`config.mk`:
```
export PLATFORM = ihp-sg13g2
export DESIGN_NAME = sap_core_param
export DESIGN_NICKNAME = d
export VERILOG_FILES = /design/src/rtl/sap_core_param.sv
export SDC_FILE = /design/constraint.sdc
export NUM_CORES = 1
export LEC_CHECK = 0
export BUFFER_PORTS_ARGS = -buffer_cell sg13g2_buf_2
export CAP_MARGIN = 20
export CELL_PAD_IN_SITES_DETAIL_PLACEMENT = 0
export CELL_PAD_IN_SITES_GLOBAL_PLACEMENT = 2
export CORE_MARGIN = 22
export CORE_UTILIZATION = 48
export CTS_CLUSTER_SIZE = 7
export DETAILED_ROUTE_END_ITERATION = 8
export PLACE_DENSITY_LB_ADDON = 0.1
export SLEW_MARGIN = 5
export SYNTH_ARGS = -nofsm -noshare
export SYNTH_HDL_FRONTEND = slang
export SYNTH_SLANG_ARGS = --single-unit
```
`constraint.sdc`:
```
create_clock -name clk -period 3.27 [get_ports clk]
set_clock_uncertainty 0.2 [all_clocks]
set_input_delay 0.1635 -clock clk [delete_from_list [all_inputs] [get_ports clk]]
set_output_delay 0.1635 -clock clk [all_outputs]
set_load 0.005 [all_outputs]
```
`src/rtl/sap_core_param.sv`:
```
// sap_core_param: parametrised single-bus teaching CPU core with A/B registers, ALU with flags,
// PC, IR, MAR, program/data RAM and a fixed five-step micro-sequencer.
// DATA_W must be at least 4 + ADDR_W so that the opcode and operand fields do not overlap.
module sap_core_param #(
  parameter int unsigned DATA_W = 8,
  parameter int unsigned ADDR_W = 4
) (
  input  logic              clk,
  input  logic              rst,
  input  logic              step_en,
  input  logic              advance,
  input  logic              prog_we,
  input  logic [ADDR_W-1:0] prog_addr,
  input  logic [DATA_W-1:0] prog_data,
  output logic [DATA_W-1:0] out_data,
  output logic              out_valid,
  output logic              halted,
  output logic              zf,
  output logic              cf,
  output logic [DATA_W-1:0] bus_dbg,
  output logic [ADDR_W-1:0] pc_dbg
);

  localparam int unsigned Depth = 2 ** ADDR_W;
  localparam logic [ADDR_W-1:0] PcOne = {{(ADDR_W-1){1'b0}}, 1'b1};

  localparam logic [3:0] OpLda = 4'h1;
  localparam logic [3:0] OpAdd = 4'h2;
  localparam logic [3:0] OpSub = 4'h3;
  localparam logic [3:0] OpSta = 4'h4;
  localparam logic [3:0] OpLdi = 4'h5;
  localparam logic [3:0] OpJmp = 4'h6;
  localparam logic [3:0] OpJc  = 4'h7;
  localparam logic [3:0] OpJz  = 4'h8;
  localparam logic [3:0] OpOut = 4'hE;
  localparam logic [3:0] OpHlt = 4'hF;

  typedef enum logic [2:0] {StT0, StT1, StT2, StT3, StT4} step_e;

  step_e             step_q;
  logic [ADDR_W-1:0] pc_q, mar_q;
  logic [DATA_W-1:0] a_q, b_q, ir_q, out_data_q;
  logic              out_valid_q, halted_q, zf_q, cf_q;
  logic [DATA_W-1:0] mem_q [Depth];

  logic [3:0]        opcode;
  logic [ADDR_W-1:0] operand;
  logic [DATA_W-1:0] operand_ext, pc_ext, mem_rd;
  logic              adv, is_sub;
  logic [DATA_W-1:0] alu_b, alu_res;
  logic [DATA_W:0]   alu_sum;
  logic [DATA_W-1:0] bus;

  assign opcode      = ir_q[DATA_W-1 -: 4];
  assign operand     = ir_q[ADDR_W-1:0];
  assign operand_ext = {{(DATA_W-ADDR_W){1'b0}}, operand};
  assign pc_ext      = {{(DATA_W-ADDR_W){1'b0}}, pc_q};
  assign mem_rd      = mem_q[mar_q];

  // A micro-step is taken when running free or on an advance pulse; HLT freezes everything.
  assign adv = ~halted_q & (~step_en | advance);

  // SUB is A + ~B + 1, so the carry out doubles as "no borrow".
  assign is_sub  = (opcode == OpSub);
  assign alu_b   = is_sub ? ~b_q : b_q;
  assign alu_sum = {1'b0, a_q} + {1'b0, alu_b} + {{DATA_W{1'b0}}, is_sub};
  assign alu_res = alu_sum[DATA_W-1:0];

  // RAM: program load only under reset, STA writes only while running (reset aborts the store).
  always_ff @(posedge clk) begin
    if (rst) begin
      if (prog_we) begin
        mem_q[prog_addr] <= prog_data;
      end
    end else if (adv && step_q == StT3 && opcode == OpSta) begin
      mem_q[mar_q] <= a_q;
    end
  end

  // Micro-sequencer and datapath registers.
  always_ff @(posedge clk) begin
    if (rst) begin
      step_q      <= StT0;
      pc_q        <= '0;
      mar_q       <= '0;
      a_q         <= '0;
      b_q         <= '0;
      ir_q        <= '0;
      out_data_q  <= '0;
      out_valid_q <= 1'b0;
      halted_q    <= 1'b0;
      zf_q        <= 1'b0;
      cf_q        <= 1'b0;
    end else begin
      out_valid_q <= 1'b0;
      if (adv) begin
        unique case (step_q)
          StT0: begin
            mar_q  <= pc_q;
            step_q <= StT1;
          end
          StT1: begin
            ir_q   <= mem_rd;
            pc_q   <= pc_q + PcOne;
            step_q <= StT2;
          end
          StT2: begin
            step_q <= StT3;
            case (opcode)
              OpLda, OpAdd, OpSub, OpSta: mar_q <= operand;
              OpLdi: a_q <= operand_ext;
              OpJmp: pc_q <= operand;
              OpJc:  if (cf_q) pc_q <= operand;
              OpJz:  if (zf_q) pc_q <= operand;
              OpOut: begin
                out_data_q  <= a_q;
                out_valid_q <= 1'b1;
              end
              OpHlt: halted_q <= 1'b1;
              default: ;
            endcase
          end
          StT3: begin
            step_q <= StT4;
            case (opcode)
              OpLda:        a_q <= mem_rd;
              OpAdd, OpSub: b_q <= mem_rd;
              default: ;
            endcase
          end
          StT4: begin
            step_q <= StT0;
            if (opcode == OpAdd || opcode == OpSub) begin
              a_q  <= alu_res;
              cf_q <= alu_sum[DATA_W];
              zf_q <= (alu_res == '0);
            end
          end
          default: step_q <= StT0;
        endcase
      end
    end
  end

  // Bus source for the current micro-step; zero when no unit drives it.
  always_comb begin
    bus = '0;
    unique case (step_q)
      StT0: bus = pc_ext;
      StT1: bus = mem_rd;
      StT2: begin
        case (opcode)
          OpLda, OpAdd, OpSub, OpSta, OpLdi, OpJmp: bus = operand_ext;
          OpJc:  if (cf_q) bus = operand_ext;
          OpJz:  if (zf_q) bus = operand_ext;
          OpOut: bus = a_q;
          default: ;
        endcase
      end
      StT3: begin
        case (opcode)
          OpLda, OpAdd, OpSub: bus = mem_rd;
          OpSta: bus = a_q;
          default: ;
        endcase
      end
      StT4: begin
        if (opcode == OpAdd || opcode == OpSub) bus = alu_res;
      end
      default: ;
    endcase
  end

  assign out_data  = out_data_q;
  assign out_valid = out_valid_q;
  assign halted    = halted_q;
  assign zf        = zf_q;
  assign cf        = cf_q;
  assign bus_dbg   = bus;
  assign pc_dbg    = pc_q;

endmodule

```
# [Yosys cells after proc, flatten, opt, wreduce, memory -nomap -nowiden]
# Memory sizes are Yosys's and may differ from the RTL's. A register that Yosys moved wholly into a read port is not among the register bits.
# Index checks and enable logic that the tools add are counted.
[classes] addsub=3 muxes=30 reduce_logical=22 eq_ne=21 bitwise_logic=7
[op_table] op="two-way mux 8 bit" count=6
[op_table] op="case mux 8 bit (5 select lines)" count=1
[op_table] op="two-way mux 4 bit" count=8
[op_table] op="case mux 8 bit (4 select lines)" count=1
[op_table] op="case mux 8 bit (3 select lines)" count=1
[op_table] op="equality test 4 x 3 -> 1 bit (second input constant)" count=4
[op_table] op="case mux 4 bit (2 select lines)" count=2
[op_table] op="case mux 8 bit (2 select lines)" count=1
[op_table] op="AND reduction 3 bit" count=5
[op_table] op="equality test 4 bit (second input constant)" count=3
[op_table] op="case mux 3 bit (4 select lines)" count=1
[op_table] op="case mux 4 bit (3 select lines)" count=1
[op_table] op="AND reduction 5 bit" count=2
[op_table] op="adder 8 x 8 -> 9 bit" count=1
[op_table] op="adder 9 x 1 -> 9 bit" count=1
[op_table] op="equality test 4 x 2 -> 1 bit (second input constant)" count=2
[op_table] op="zero test 8 bit" count=1
[op_table] op="two-way mux 1 bit" count=8
[op_table] op="inverter 8 bit" count=1
[op_table] op="OR reduction 8 bit" count=1
[op_table] op="equality test 3 x 2 -> 1 bit (second input constant)" count=2
[op_table] op="!= test 2 x 1 -> 1 bit (second input constant)" count=3
[op_table] op="!= test 3 bit (second input constant)" count=2
[op_table] op="OR reduction 3 bit" count=2
[op_table] op="18 further kinds" count=23
[totals] out_inout_bits=24 mem_bits_rw=128 n_memories=1 register_bits=47 wordCells=95 input_bits=17
[mem_list] memory="mem_q" words=16 width=8 read_ports=1 rd_ports_with_merged_regs=1 write_ports=1 line="44" text="logic [DATA_W-1:0] mem_q [Depth];"

# [Logic depth before layout (Yosys ltp)]
# Gate-level depths: netlist (run 1).
[logic_depth] word_depth=10 depth_mapped=14 depth_no_buf=9

# [Worst setup path after synthesis (run 1)]
# No wires, ideal clock.
[synth_path] path_kind="reg-to-reg" from="register ir_q[4]" to="register a_q[7]" period_less_slack_ps=1890 t_arrival_ps=1566 stages_incl_launch_ff=13 setup_ps=124 t_required_ps=2946 path_buffers=3 setup_slack_ps=1380 path_cell_list="dfrbpq_1 > buf_16 > and2_2 > buf_8 > a22oi_1 > nor3_2 > nand3_1 > a221oi_1 > buf_2 > nor3_1 > nor4_2 > mux2_1 > a21oi_1"
[synth_between] elab_chain_len=6 word_cells_on_any_way=14 cone_classes="add/sub: 2; eq/ne: 7; mux: 3; reduce/logical: 2"
[synth_rtl] element="start, declared" line="42" text="logic [DATA_W-1:0] a_q, b_q, ir_q, out_data_q;"
[synth_rtl] element="start signal, assigned" line="103" text="ir_q <= mem_rd;"
[synth_rtl] element="equality test 4 x 2 -> 1 bit" line="64, 133"
[synth_rtl] element="two-way mux 8 bit" line="65" text="assign alu_b = is_sub ? ~b_q : b_q;"
[synth_rtl] element="adder 8 x 8 -> 9 bit" line="66" text="assign alu_sum = {1'b0, a_q} + {1'b0, alu_b} + {{DATA_W{1'b0}}, is_sub};"
[synth_rtl] element="adder 9 x 1 -> 9 bit" line="66"
[synth_rtl] element="two-way mux 8 bit" line="133" text="if (opcode == OpAdd || opcode == OpSub) begin"
[synth_rtl] element="case mux 8 bit (3 select lines)" line="97" text="unique case (step_q)"
[synth_rtl] element="end signal, assigned" line="111" text="OpLdi: a_q <= operand_ext;"
[synth_rtl] element="end signal, assigned" line="126" text="OpLda: a_q <= mem_rd;"
[synth_rtl] element="end signal, assigned" line="134" text="a_q <= alu_res;"
[synth_rtl] element="end, declared" line="42"
# Parallel ways exist; a longest one is shown, timed or not. The select of a mux whose other input is x is not followed.
# A chain may end at the register's enable or synchronous reset.

# [Final worst setup path (run 1)]
[layout_path] from="register ir_q[7]" to="output port bus_dbg[7]"
[layout_between] elab_chain_len=6 word_cells_on_any_way=19 cone_classes="add/sub: 2; eq/ne: 9; mux: 5; reduce/logical: 3"
[layout_rtl] element="equality test 4 x 2 -> 1 bit"
[layout_rtl] element="two-way mux 8 bit" line="65"
[layout_rtl] element="adder 8 x 8 -> 9 bit" line="66"
[layout_rtl] element="adder 9 x 1 -> 9 bit" line="66"
[layout_rtl] element="two-way mux 8 bit" line="168" text="if (opcode == OpAdd || opcode == OpSub) bus = alu_res;"
[layout_rtl] element="case mux 8 bit (5 select lines) *" line="148" text="unique case (step_q)"
[layout_rtl] element="end, declared" line="20" text="output logic [DATA_W-1:0] bus_dbg,"
# Every way passes the cells marked *; elsewhere a longest branch is shown, timed or not.

==> results.md, run 1 <==
- GRT Total Usage: 8.27%
- P per Cell Area: 305 mW/mm^2
- DP Wirelength: 26.1 mm
- Seq pwr share: 55.5%
- Int Power: 5.22 mW
- First-pass GRT wire length: 52.7 mm
- Vias in the first global route: 7,483
- PortBufs: 40
- Crit Path Class: flop to primary output
- Post-synthesis register bit count: 179
- Die Footprint: 0.0561 mm^2
- CTS Root Cell: buf_8
- Critical Path Source: ir_q[7]
- Number of top-level pins: 41
- Reg2Reg Depth: 11
- Hold Path Origin: advance
- Status: finished with violations
- Total Power: 6.34 mW
- Clock share of power: 34.5%
- DR pass1 iterations: 5
- Max VDD drop: 4.61 mV
- Clk slew on worst S/H paths: 0.03 ns
- Worst Hold Class: input pin to flop
- Startpoint types: flop
- Fmax: 339 MHz
- Slew @ Worst Pin: 0.703 ns
- Post-CTS Setup Bufs: 0
- RSZ-0062 raised after global routing: false
- Largest net degree at the start of global routing: 17
- FP Rows: 50
- Total grt overflow: 0
- Net Sw Power: 1.12 mW
- Final setup violation count: 0
- Syn Inst Count: 905
- Vias: 6,986
- Share of layout cells above drive strength 1: 8.51%
- Top-area cell type share of the netlist area: 49.1%
- Worst-path maximum fanout: 8
- Fin cells: 1,163
- Slew Limit Fails: 0
- Post-synth top cells: 179 x dfrbpq_1, 135 x mux2_1, 100 x nand2_1
- Reg-to-reg critical path endpoint: a_q[7]
- # Taps: 0
- Switching fraction of total power: 17.7%
- Fin crit share: 90.3%
- Core footprint: 0.0364 mm^2
- N_diodes: 0
- Routed WL: 33.6 mm
- Post-route cell area: 0.0208 mm^2
- Die Width: 237 um
- CP required: 2.91 ns
- CTS H-tree lvls: 5
- Failing checks: fanout limit
- Post-route DRC: 0
- Die Ht: 237 um
- Resize count post-CTS: 0
- Cell accounting for the most synthesized area: dfrbpq_1
- Seq/Total Area, Yosys: 49.1%
- Slew HR: 72.0%
- Initial Utilization: 49.1%
- Synthesized area: 0.0178 mm^2
- CTS tree: built
- Synth cell types: 39
- Sink Count: 179
- Initial antenna violation count: 0
- Placed cell count: 1,092
- Final Util: 57.2%
- Initial DRC count: 373
- Origin of the critical flop-to-flop path: ir_q[7]
- Top cells by area, synth: dfrbpq_1 49%, mux2_1 14%, mux4_1 8.5%
- Comb power frac: 10.0%
- R2r setup slk: 0.74 ns
- Synth Area per Inst: 19.7 um^2
- Period minus WS final: 2.95 ns
- Area Overhead vs Synth: 16.5%
- Hold Path Sink: step_q[0]
- Final Hold Viols: 0
- Number of max-fanout violations in the final report: 1
- Worst path cell trace: or2_1 -> buf_1 -> nor2_2 -> buf_1 -> a21oi_2 -> nand3_1 -> a221oi_1 -> nor3_1 -> nor4_2 -> xnor2_1 -> o21ai_1 -> buf_2
- Final #Nets: 1,169
- Post-place instance area: 0.0191 mm^2
- Top-count cell post-synth: dfrbpq_1
- Detail Route Antenna Nets: 0
- CP max stage cell: a221oi_1
- LEAKAGE: 1090 nW
- DR WL/cell: 28.9 um
- Ys flop type: dfrbpq_1
- YS warnings: 1
- Crit path max-delay family: simple AND/OR/NAND/NOR gates
- Fin Setup TNS: 0 ns
- Via/cell ratio: 6.01
- Crit path DAT: 2.59 ns
- Critical Path Max Stage Delay: 0.43 ns
- CP Capture Type: primary output
- Worst Path Buf+Inv: 3
- Max clock buf depth: 3
- Crit path top cell by count: buf_1
- GPL Wtd Cong: 0.453
- Worst-Skew Late Latency: 0.37 ns
- Maxcap violations: 0
- WHS Path Cells: 6
- CTS buffer count: 49
-- kinds of logic (layout without fill, tap and decap cells) --
group | count (synthesis) | count (layout) | synth area share (%)
and+or+nand+nor | 269 | 269 | 13.1
DFF | 179 | 179 | 49.1
muxes | 175 | 175 | 22.3
AOI/OAI and AO/OA | 136 | 136 | 7.66
buffers and inverters | 121 | 201 | 5.86
xor gates and xnor gates | 24 | 24 | 1.95
other | 1 | 179 | 0.0407
-- registers in the layout (all words and copies together) (netlist names), named ones only --
name / cells
halted: 1
a_q: 8
b_q: 8
mem_q: 128
step_q: 3
zf: 1
cf: 1
ir_q: 8
mar_q: 4
pc_dbg: 4
out_data: 8
out_valid: 1
-- how the worst max path moves through the flow --
stage / end / cells after the start
finish: bus_dbg[7] / 12
global route: bus_dbg[7] / 12
CTS: bus_dbg[7] / 12
detailed placement: bus_dbg[7] / 12
global placement: bus_dbg[7] / 12
floorplan: a_q[7] / 12
-- cell usage in the layout (no fill, tap or decap), types with 10 or more instances in the layout --
cell type	synthesis	final
a21oi_1	49	49
a221oi_1	12	12
a22oi_1	23	23
and2_1	11	11
buf_1	58	66
buf_16	1	16
buf_2	29	41
buf_8	5	33
dfrbpq_1	179	179
inv_1	23	36
mux2_1	135	135
mux4_1	40	40
nand2_1	100	100
nand2b_1	23	23
nand3_1	26	26
nand4_1	13	13
nor2_1	29	29
nor2b_1	10	10
nor3_1	22	22
o21ai_1	46	46
tiehi	1	179
xnor2_1	17	17
-- stage by stage --
stage / setup WS [ns] / hold slack, ns
floorplan: 1.38 / 0.0845
global placement: 0.811 / 0.0972
detailed placement: 0.747 / 0.0997
CTS: 0.339 / 0.0262
global route: 0.0532 / 0.0641
finish: 0.317 / 0.0427
-- layer usage --
layer,routed length (um),GRT usage (%),up-vias
Metal1,-,-,3711
Metal2,18700,21.3,3167
Metal3,14200,12.7,108
Metal4,669,0.0712,0
Metal5,0,0,-
-- power by group through the flow --
stage,clock network [mW],registers [mW],logic (mW)
5_1_grt,2.31,3.55,0.697
4_1_cts,2.21,3.53,0.639
6_report,2.19,3.52,0.634
3_5_place_dp,0,3.55,0.627
3_3_place_gp,0,3.55,0.627
2_1_floorplan,0,3.49,0.525
-- final cells by class --
cell class	count	area, um^2
clock buffers	49	1500
clock inverters	13	70.8
tie cells	179	1300
fillers	1943	15600
multi-input cells	604	8030
flip-flops and latches	179	8770
repair buffers	116	998
inverters	23	125
-- repair_timing --
item	4_1_cts	5_1_grt
endpoints found under the hold margin	28	0
hold buffers	9	0
setup endpoints to repair	0	0
-- worst min-delay path, cell delays in order --
cell and delay [ns]:
buf_2 0.06, inv_1 0.04, a21oi_1 0.06, buf_1 0.12
nand2_1 0.07, a21oi_1 0.06
(Power assumes the default switching activity.)
==> run 2, diff against run 1 <==
==> constraint.sdc (replaced) <==
create_clock -name clk -period 3.27 [get_ports clk]
set_clock_uncertainty 0.2 [all_clocks]
set_input_delay 0.1635 -clock clk [delete_from_list [all_inputs] [get_ports clk]]
set_output_delay 0.1635 -clock clk [all_outputs]
set_load 0.1 [all_outputs]
==> run 2 against run 1 <==
Against the previous run: the flow still finishes with violations (fanout limit); die area stayed put; hold slack worse by 0.035 ns; register-to-register slack better by 0.05 ns; setup slack worse by 0.10 ns; largest power group unchanged; sequential power hardly changed; maximum frequency is 3.3% lower.
==> results.md, run 2 (synthesis results as in run 1) <==
- DR WL/cell: 29.9 um (+3.3%)
- Critical Path Max Stage Delay: 0.44 ns (about the same)
- CTS Root Cell: buf_8
- Max VDD drop: 6.23 mV (+35%)
- P per Cell Area: 309 mW/mm^2 (+1.2%)
- CTS buffer count: 49 (unchanged)
- Share of layout cells above drive strength 1: 8.46% (-0.050 points)
- Period minus WS final: 3.05 ns (+0.101 ns)
- Startpoint types: flop
- Clk slew on worst S/H paths: 0.03 ns (about the same)
- Initial Utilization: 49.1% (unchanged)
- Switching fraction of total power: 18.4% (+0.77 points)
- First-pass GRT wire length: 53.6 mm (+1.7%)
- Final Worst Setup Slack: 0.216 ns (-0.101 ns)
- LEAKAGE: 1100 nW (+0.75%)
- Via/cell ratio: 6.12 (+1.8%)
- Fin crit share: 93.4% (+3.1 points)
- Worst Path Buf+Inv: 2 (-1)
- RSZ-0062 raised after global routing: false
- Max clock buf depth: 3 (unchanged)
- Post-Place Worst Slack: 0.642 ns (-0.105 ns)
- CP Capture Type: primary output
- Die Ht: 237 um (unchanged)
- Crit path DAT: 2.69 ns (+0.10 ns)
- Worst Hold Class: input pin to flop
- Failing checks: fanout limit
- CTS H-tree lvls: 5 (unchanged)
- Most frequent cells in the layout: 179 x dfrbpq_1, 179 x tiehi, 135 x mux2_1, 100 x nand2_1, 63 x buf_1
- Vias in the first global route: 7,460 (-0.31%)
- Sink Count: 179 (unchanged)
- CP required: 2.91 ns (about the same)
- Number of top-level pins: 41 (unchanged)
- Fmax: 327 MHz (-3.3%)
- Worst-Skew Late Latency: 0.37 ns (about the same)
- Crit Path Class: flop to primary output
- Net Sw Power: 1.18 mW (+5.4%)
- Total grt overflow: 0 (unchanged)
- Largest net degree at the start of global routing: 17 (unchanged)
- DR pass1 iterations: 5 (unchanged)
- GRT Total Usage: 8.41% (+0.15 points)
- Final Hold Viols: 0 (unchanged)
- Detail Route Antenna Nets: 0 (unchanged)
- GPL Wtd Cong: 0.459 (+1.3%)
- Maxcap violations: 0 (unchanged)
- Worst path cell trace: or2_1 -> nor2_2 -> buf_1 -> a21oi_2 -> nand3_1 -> a221oi_1 -> nor3_1 -> nor4_2 -> xnor2_1 -> o21ai_1 -> buf_2
- Comb power frac: 10.7% (+0.7 points)
- Post-route DRC: 0 (unchanged)
- PortBufs: 40 (unchanged)
- # Taps: 0 (unchanged)
- Number of fillers in the final layout: 1,935 (-0.41%)
- DP Wirelength: 26.6 mm (+1.8%)
- Fin Setup TNS: 0 ns (unchanged)
- Slew HR: 71.9% (about the same)
- Final #Nets: 1,164 (-0.43%)
- Final setup violation count: 0 (unchanged)
- Worst-path maximum fanout: 8 (unchanged)
- Int Power: 5.22 mW (about the same)
- N_diodes: 0 (unchanged)
- CTS tree: built
- Vias: 7,082 (+1.4%)
- Routed WL: 34.6 mm (+2.9%)
- Seq pwr share: 55.1% (-0.4 points)
- Final Util: 57.0% (-0.13 points)
- Clock share of power: 34.1% (-0.4 points)
- Largest Register: mem_q
- Crit path max-delay family: simple AND/OR/NAND/NOR gates
- Number of max-fanout violations in the final report: 1 (unchanged)
- Slew Limit Fails: 0 (unchanged)
- Area Overhead vs Synth: 16.2%
- CP max stage cell: a221oi_1
- Die Footprint: 0.0561 mm^2 (unchanged)
- FP Rows: 50 (unchanged)
- Die Width: 237 um (unchanged)
- Total Power: 6.40 mW (+0.95%)
- Status: finished with violations
- Initial antenna violation count: 0 (unchanged)
- Initial DRC count: 379 (+1.6%)
- Slew @ Worst Pin: 0.704 ns (+0.000852 ns)
- Max reg flops: 128 (unchanged)
- Core footprint: 0.0364 mm^2 (unchanged)
[run 2: layout make-up]
type	instances	area, um^2	area share [%]
clock inverters	13	70.8	0.341
multi-input cells	604	8030	38.7
tie cells	179	1300	6.26
inverters	23	125	0.604
flip-flops and latches	179	8770	42.3
repair buffers	111	951	4.58
clock buffers	49	1500	7.25
[run 2: worst reg2reg max path, stage by stage (launching register included)]
cell and delay (ns):
dfrbpq_1 0.27, or2_1 0.20, nor2_2 0.09, buf_1 0.17, a21oi_2 0.15, nand3_1 0.13, a221oi_1 0.44, nor3_1 0.16
nor4_2 0.23, mux2_1 0.22, a21oi_1 0.08
[run 2: path summary, 6_finish.rpt]
kind / startpoint / endpoint / slack (ns) / depth (start not counted)
hold reg to reg: out_data[4] / out_data[4] / 0.11 / 2
hold / removal: prog_data[7] / mem_q[15][7] / 0.008 / 3
setup / recovery: ir_q[6] / bus_dbg[7] / 0.22 / 11
setup reg to reg: ir_q[6] / a_q[7] / 0.79 / 10
[run 2: timing repair]
item,4_1_cts,5_1_grt
endpoints found under the hold margin,16,0
hold buffers,8,0
endpoints found under the setup margin,0,1
setup buffers,0,0
gates resized for setup,0,0
[run 2: routing by layer]
layer   track usage (%)  wire [um]
Metal2             21.9      19000
Metal3             12.8      14700
Metal4                0        918
Metal5                0          0
[run 2: power groups by stage]
stage | combinational (mW) | sequential, mW | clock (mW)
final | 0.688 | 3.53 | 2.19
after global routing | 0.745 | 3.56 | 2.31
after CTS | 0.692 | 3.53 | 2.21
after detailed placement | 0.679 | 3.56 | 0
after global placement | 0.676 | 3.55 | 0
after floorplan | 0.569 | 3.49 | 0
[run 2: per-stage QoR]
step,cells,instance area (um^2),hold WS [ns]
after CTS,1158,20700,0.00784
final,1158,20700,0.00785
after global routing,1158,20700,0.00813
after global placement,1088,19000,0.0970
after detailed placement,1088,19000,0.0977
after floorplan,1083,19100,0.0980
==> run 3, diff against run 2 <==
--- a/config.mk
+++ b/config.mk
@@ -5,14 +5,14 @@
 export SDC_FILE = /design/constraint.sdc
 export NUM_CORES = 1
 export LEC_CHECK = 0
-export BUFFER_PORTS_ARGS = -buffer_cell sg13g2_buf_2
 export CAP_MARGIN = 20
 export CELL_PAD_IN_SITES_DETAIL_PLACEMENT = 0
 export CELL_PAD_IN_SITES_GLOBAL_PLACEMENT = 2
 export CORE_MARGIN = 22
-export CORE_UTILIZATION = 48
+export CORE_UTILIZATION = 49
 export CTS_CLUSTER_SIZE = 7
 export DETAILED_ROUTE_END_ITERATION = 8
+export DONT_BUFFER_PORTS = 1
 export PLACE_DENSITY_LB_ADDON = 0.1
 export SLEW_MARGIN = 5
 export SYNTH_ARGS = -nofsm -noshare
==> constraint.sdc (replaced) <==
create_clock -name clk -period 3.27 [get_ports clk]
set_clock_uncertainty 0.2 [all_clocks]
set_input_delay 0.327 -clock clk [delete_from_list [all_inputs] [get_ports clk]]
set_output_delay 0.327 -clock clk [all_outputs]
set_load 0.1 [all_outputs]
==> run 3 against run 2 <==
Against the previous run: the run still ends with fanout limit unresolved; sequential power about the same; via count down 0.38%; utilization decreased by 0.34 points; cell area decreased by 1.6%; clock power barely moved; critical path type unchanged.
==> results.md, run 3 (synthesis results as in run 1) <==
- Status: finished with violations
- Failing checks: fanout limit
- Startpoint types: flop
- CTS Root Cell: buf_8
- RSZ-0062 raised after global routing: false
- Final setup violation count: 0 (unchanged)
- # Taps: 0 (unchanged)
- DR WL/cell: 30.1 um (+0.82%)
- Die Ht: 235 um (-0.83%)
- N_diodes: 0 (unchanged)
- Period minus WS final: 3.00 ns (-0.0550 ns)
- Final Worst Setup Slack: 0.271 ns (+0.0550 ns)
- CP required: 2.74 ns (-0.17 ns)
- Largest net degree at the start of global routing: 39 (+22)
- First-pass GRT wire length: 51.8 mm (-3.4%)
- Via/cell ratio: 6.26 (+2.4%)
- CTS tree: built
- Area Overhead vs Synth: 14.4%
- Most frequent cells in the layout: 179 x dfrbpq_1, 179 x tiehi, 135 x mux2_1, 100 x nand2_1, 69 x buf_1
- Core footprint: 0.0360 mm^2 (-1.0%)
- Final Hold Viols: 0 (unchanged)
- FP Rows: 50 (unchanged)
- Slew HR: 75.1% (+3.2 points)
- GRT Total Usage: 8.29% (-0.12 points)
- DR pass1 iterations: 4 (-1)
- Sink Count: 179 (unchanged)
- CTS H-tree lvls: 5 (unchanged)
- Max VDD drop: 5.55 mV (-11%)
- PortBufs: 0 (-100%)
- Fin crit share: 91.7% (-1.7 points)
- Crit Path Class: flop to primary output
- Worst path cell trace: or2_1 -> buf_1 -> nor2_2 -> buf_1 -> xnor2_1 -> a22oi_1 -> nand4_1 -> and4_1 -> xnor2_1 -> o21ai_1 -> buf_1
- Clk slew on worst S/H paths: 0.03 ns (about the same)
- Final #Nets: 1,133 (-2.7%)
- Initial antenna violation count: 0 (unchanged)
- CTS buffer count: 49 (unchanged)
- Routed WL: 34.0 mm (-1.9%)
- Critical Path Max Stage Delay: 0.38 ns (-0.06 ns)
- Slew Limit Fails: 0 (unchanged)
- R2r setup slk: 0.82 ns (+0.03 ns)
- Worst Hold Class: input pin to flop
- Post-route DRC: 0 (unchanged)
- Number of max-fanout violations in the final report: 1 (unchanged)
- CP max stage cell: buf_1
- Largest Register: mem_q
- Fin Setup TNS: 0 ns (unchanged)
- Min Hold Slack: 0.0153 ns (+0.00745 ns)
- Resize count post-CTS: 0 (unchanged)
- Vias in the first global route: 7,289 (-2.3%)
- CP Capture Type: primary output
- Fmax: 333 MHz (+1.8%)
- Fin cells: 1,127 (-2.7%)
- Die Width: 235 um (-0.83%)
- Max reg flops: 128 (unchanged)
- Worst-path maximum fanout: 7 (-1)
- LEAKAGE: 1090 nW (-0.54%)
- Maxcap violations: 0 (unchanged)
- Total grt overflow: 0 (unchanged)
- Number of top-level pins: 41 (unchanged)
- P per Cell Area: 313 mW/mm^2 (+1.3%)
- Crit path top cell by count: buf_1
- Placed cell count: 1,055 (-3.0%)
- Initial DRC count: 312 (-18%)
- Vias: 7,055 (-0.38%)
- Share of layout cells above drive strength 1: 5.86% (-2.6 points)
- Worst Path Buf+Inv: 3 (+1)
- Die Footprint: 0.0552 mm^2 (-1.7%)
- Worst-Skew Late Latency: 0.37 ns (about the same)
- Max clock buf depth: 3 (unchanged)
- DP Wirelength: 25.6 mm (-3.7%)
- GPL Wtd Cong: 0.467 (+1.7%)
- Crit path DAT: 2.47 ns (-0.22 ns)
- Slew @ Worst Pin: 0.623 ns (-0.0809 ns)
- Detail Route Antenna Nets: 0 (unchanged)
- Crit path max-delay family: buffers and inverters
- Initial Utilization: 49.6% (+0.49 points)
- Post-Place Worst Slack: 0.532 ns (-0.110 ns)
## run 3: tightest hold or removal path, delay by kind of cell
family | cells | cell delay [ns]
compound gates | 1 | 0.07
mux | 1 | 0.12
simple gates | 1 | 0.03
## run 3: final timing paths
check / from / end / cells past startpoint
setup reg to reg: step_q[0] / mem_q[7][7] / 8
hold reg to reg: mem_q[12][0] / mem_q[12][0] / 1
hold / removal: prog_data[6] / mem_q[15][6] / 3
setup / recovery: ir_q[6] / bus_dbg[6] / 11
## run 3: layout make-up
type | count | area [um^2]
clock buffer | 49 | 1500
clock inverter | 13 | 70.8
fill | 1895 | 15600
inverter | 23 | 125
multi-input combinational | 604 | 8030
sequential | 179 | 8770
tie | 179 | 1300
timing repair buffer | 80 | 622
## run 3: power by group
| part | switching (mW) | internal (mW) |
|---|---|---|
| logic | 0.318 | 0.354 |
| clock network | 0.718 | 1.46 |
| registers | 0.136 | 3.39 |
| total | 1.17 | 5.21 |
## run 3: per-stage QoR
step                utilization [%]  total power, mW  area, um^2
floorplan                         -             4.06       19100
global placement               52.0             4.21       18700
detailed placement             52.0             4.22       18700
CTS                            56.5             6.42       20400
global route                   56.7             6.60       20400
finish                         56.7             6.38       20400
## run 3: layer usage
| metal | global-route usage, % | up-vias | wire (um) |
|---|---|---|---|
| Metal2 | 21.2 | 3231 | 18100 |
| Metal3 | 12.6 | 180 | 14600 |
| Metal4 | 0.439 | 6 | 1310 |
| Metal5 | 0 | - | 25 |
| Metal1 | - | 3638 | - |
## run 3: repair_timing
item                                   CTS  global route
endpoints found under the hold margin   42             0
hold buffers                             3             0
setup buffers                            0             1
setup endpoints to repair                0             2
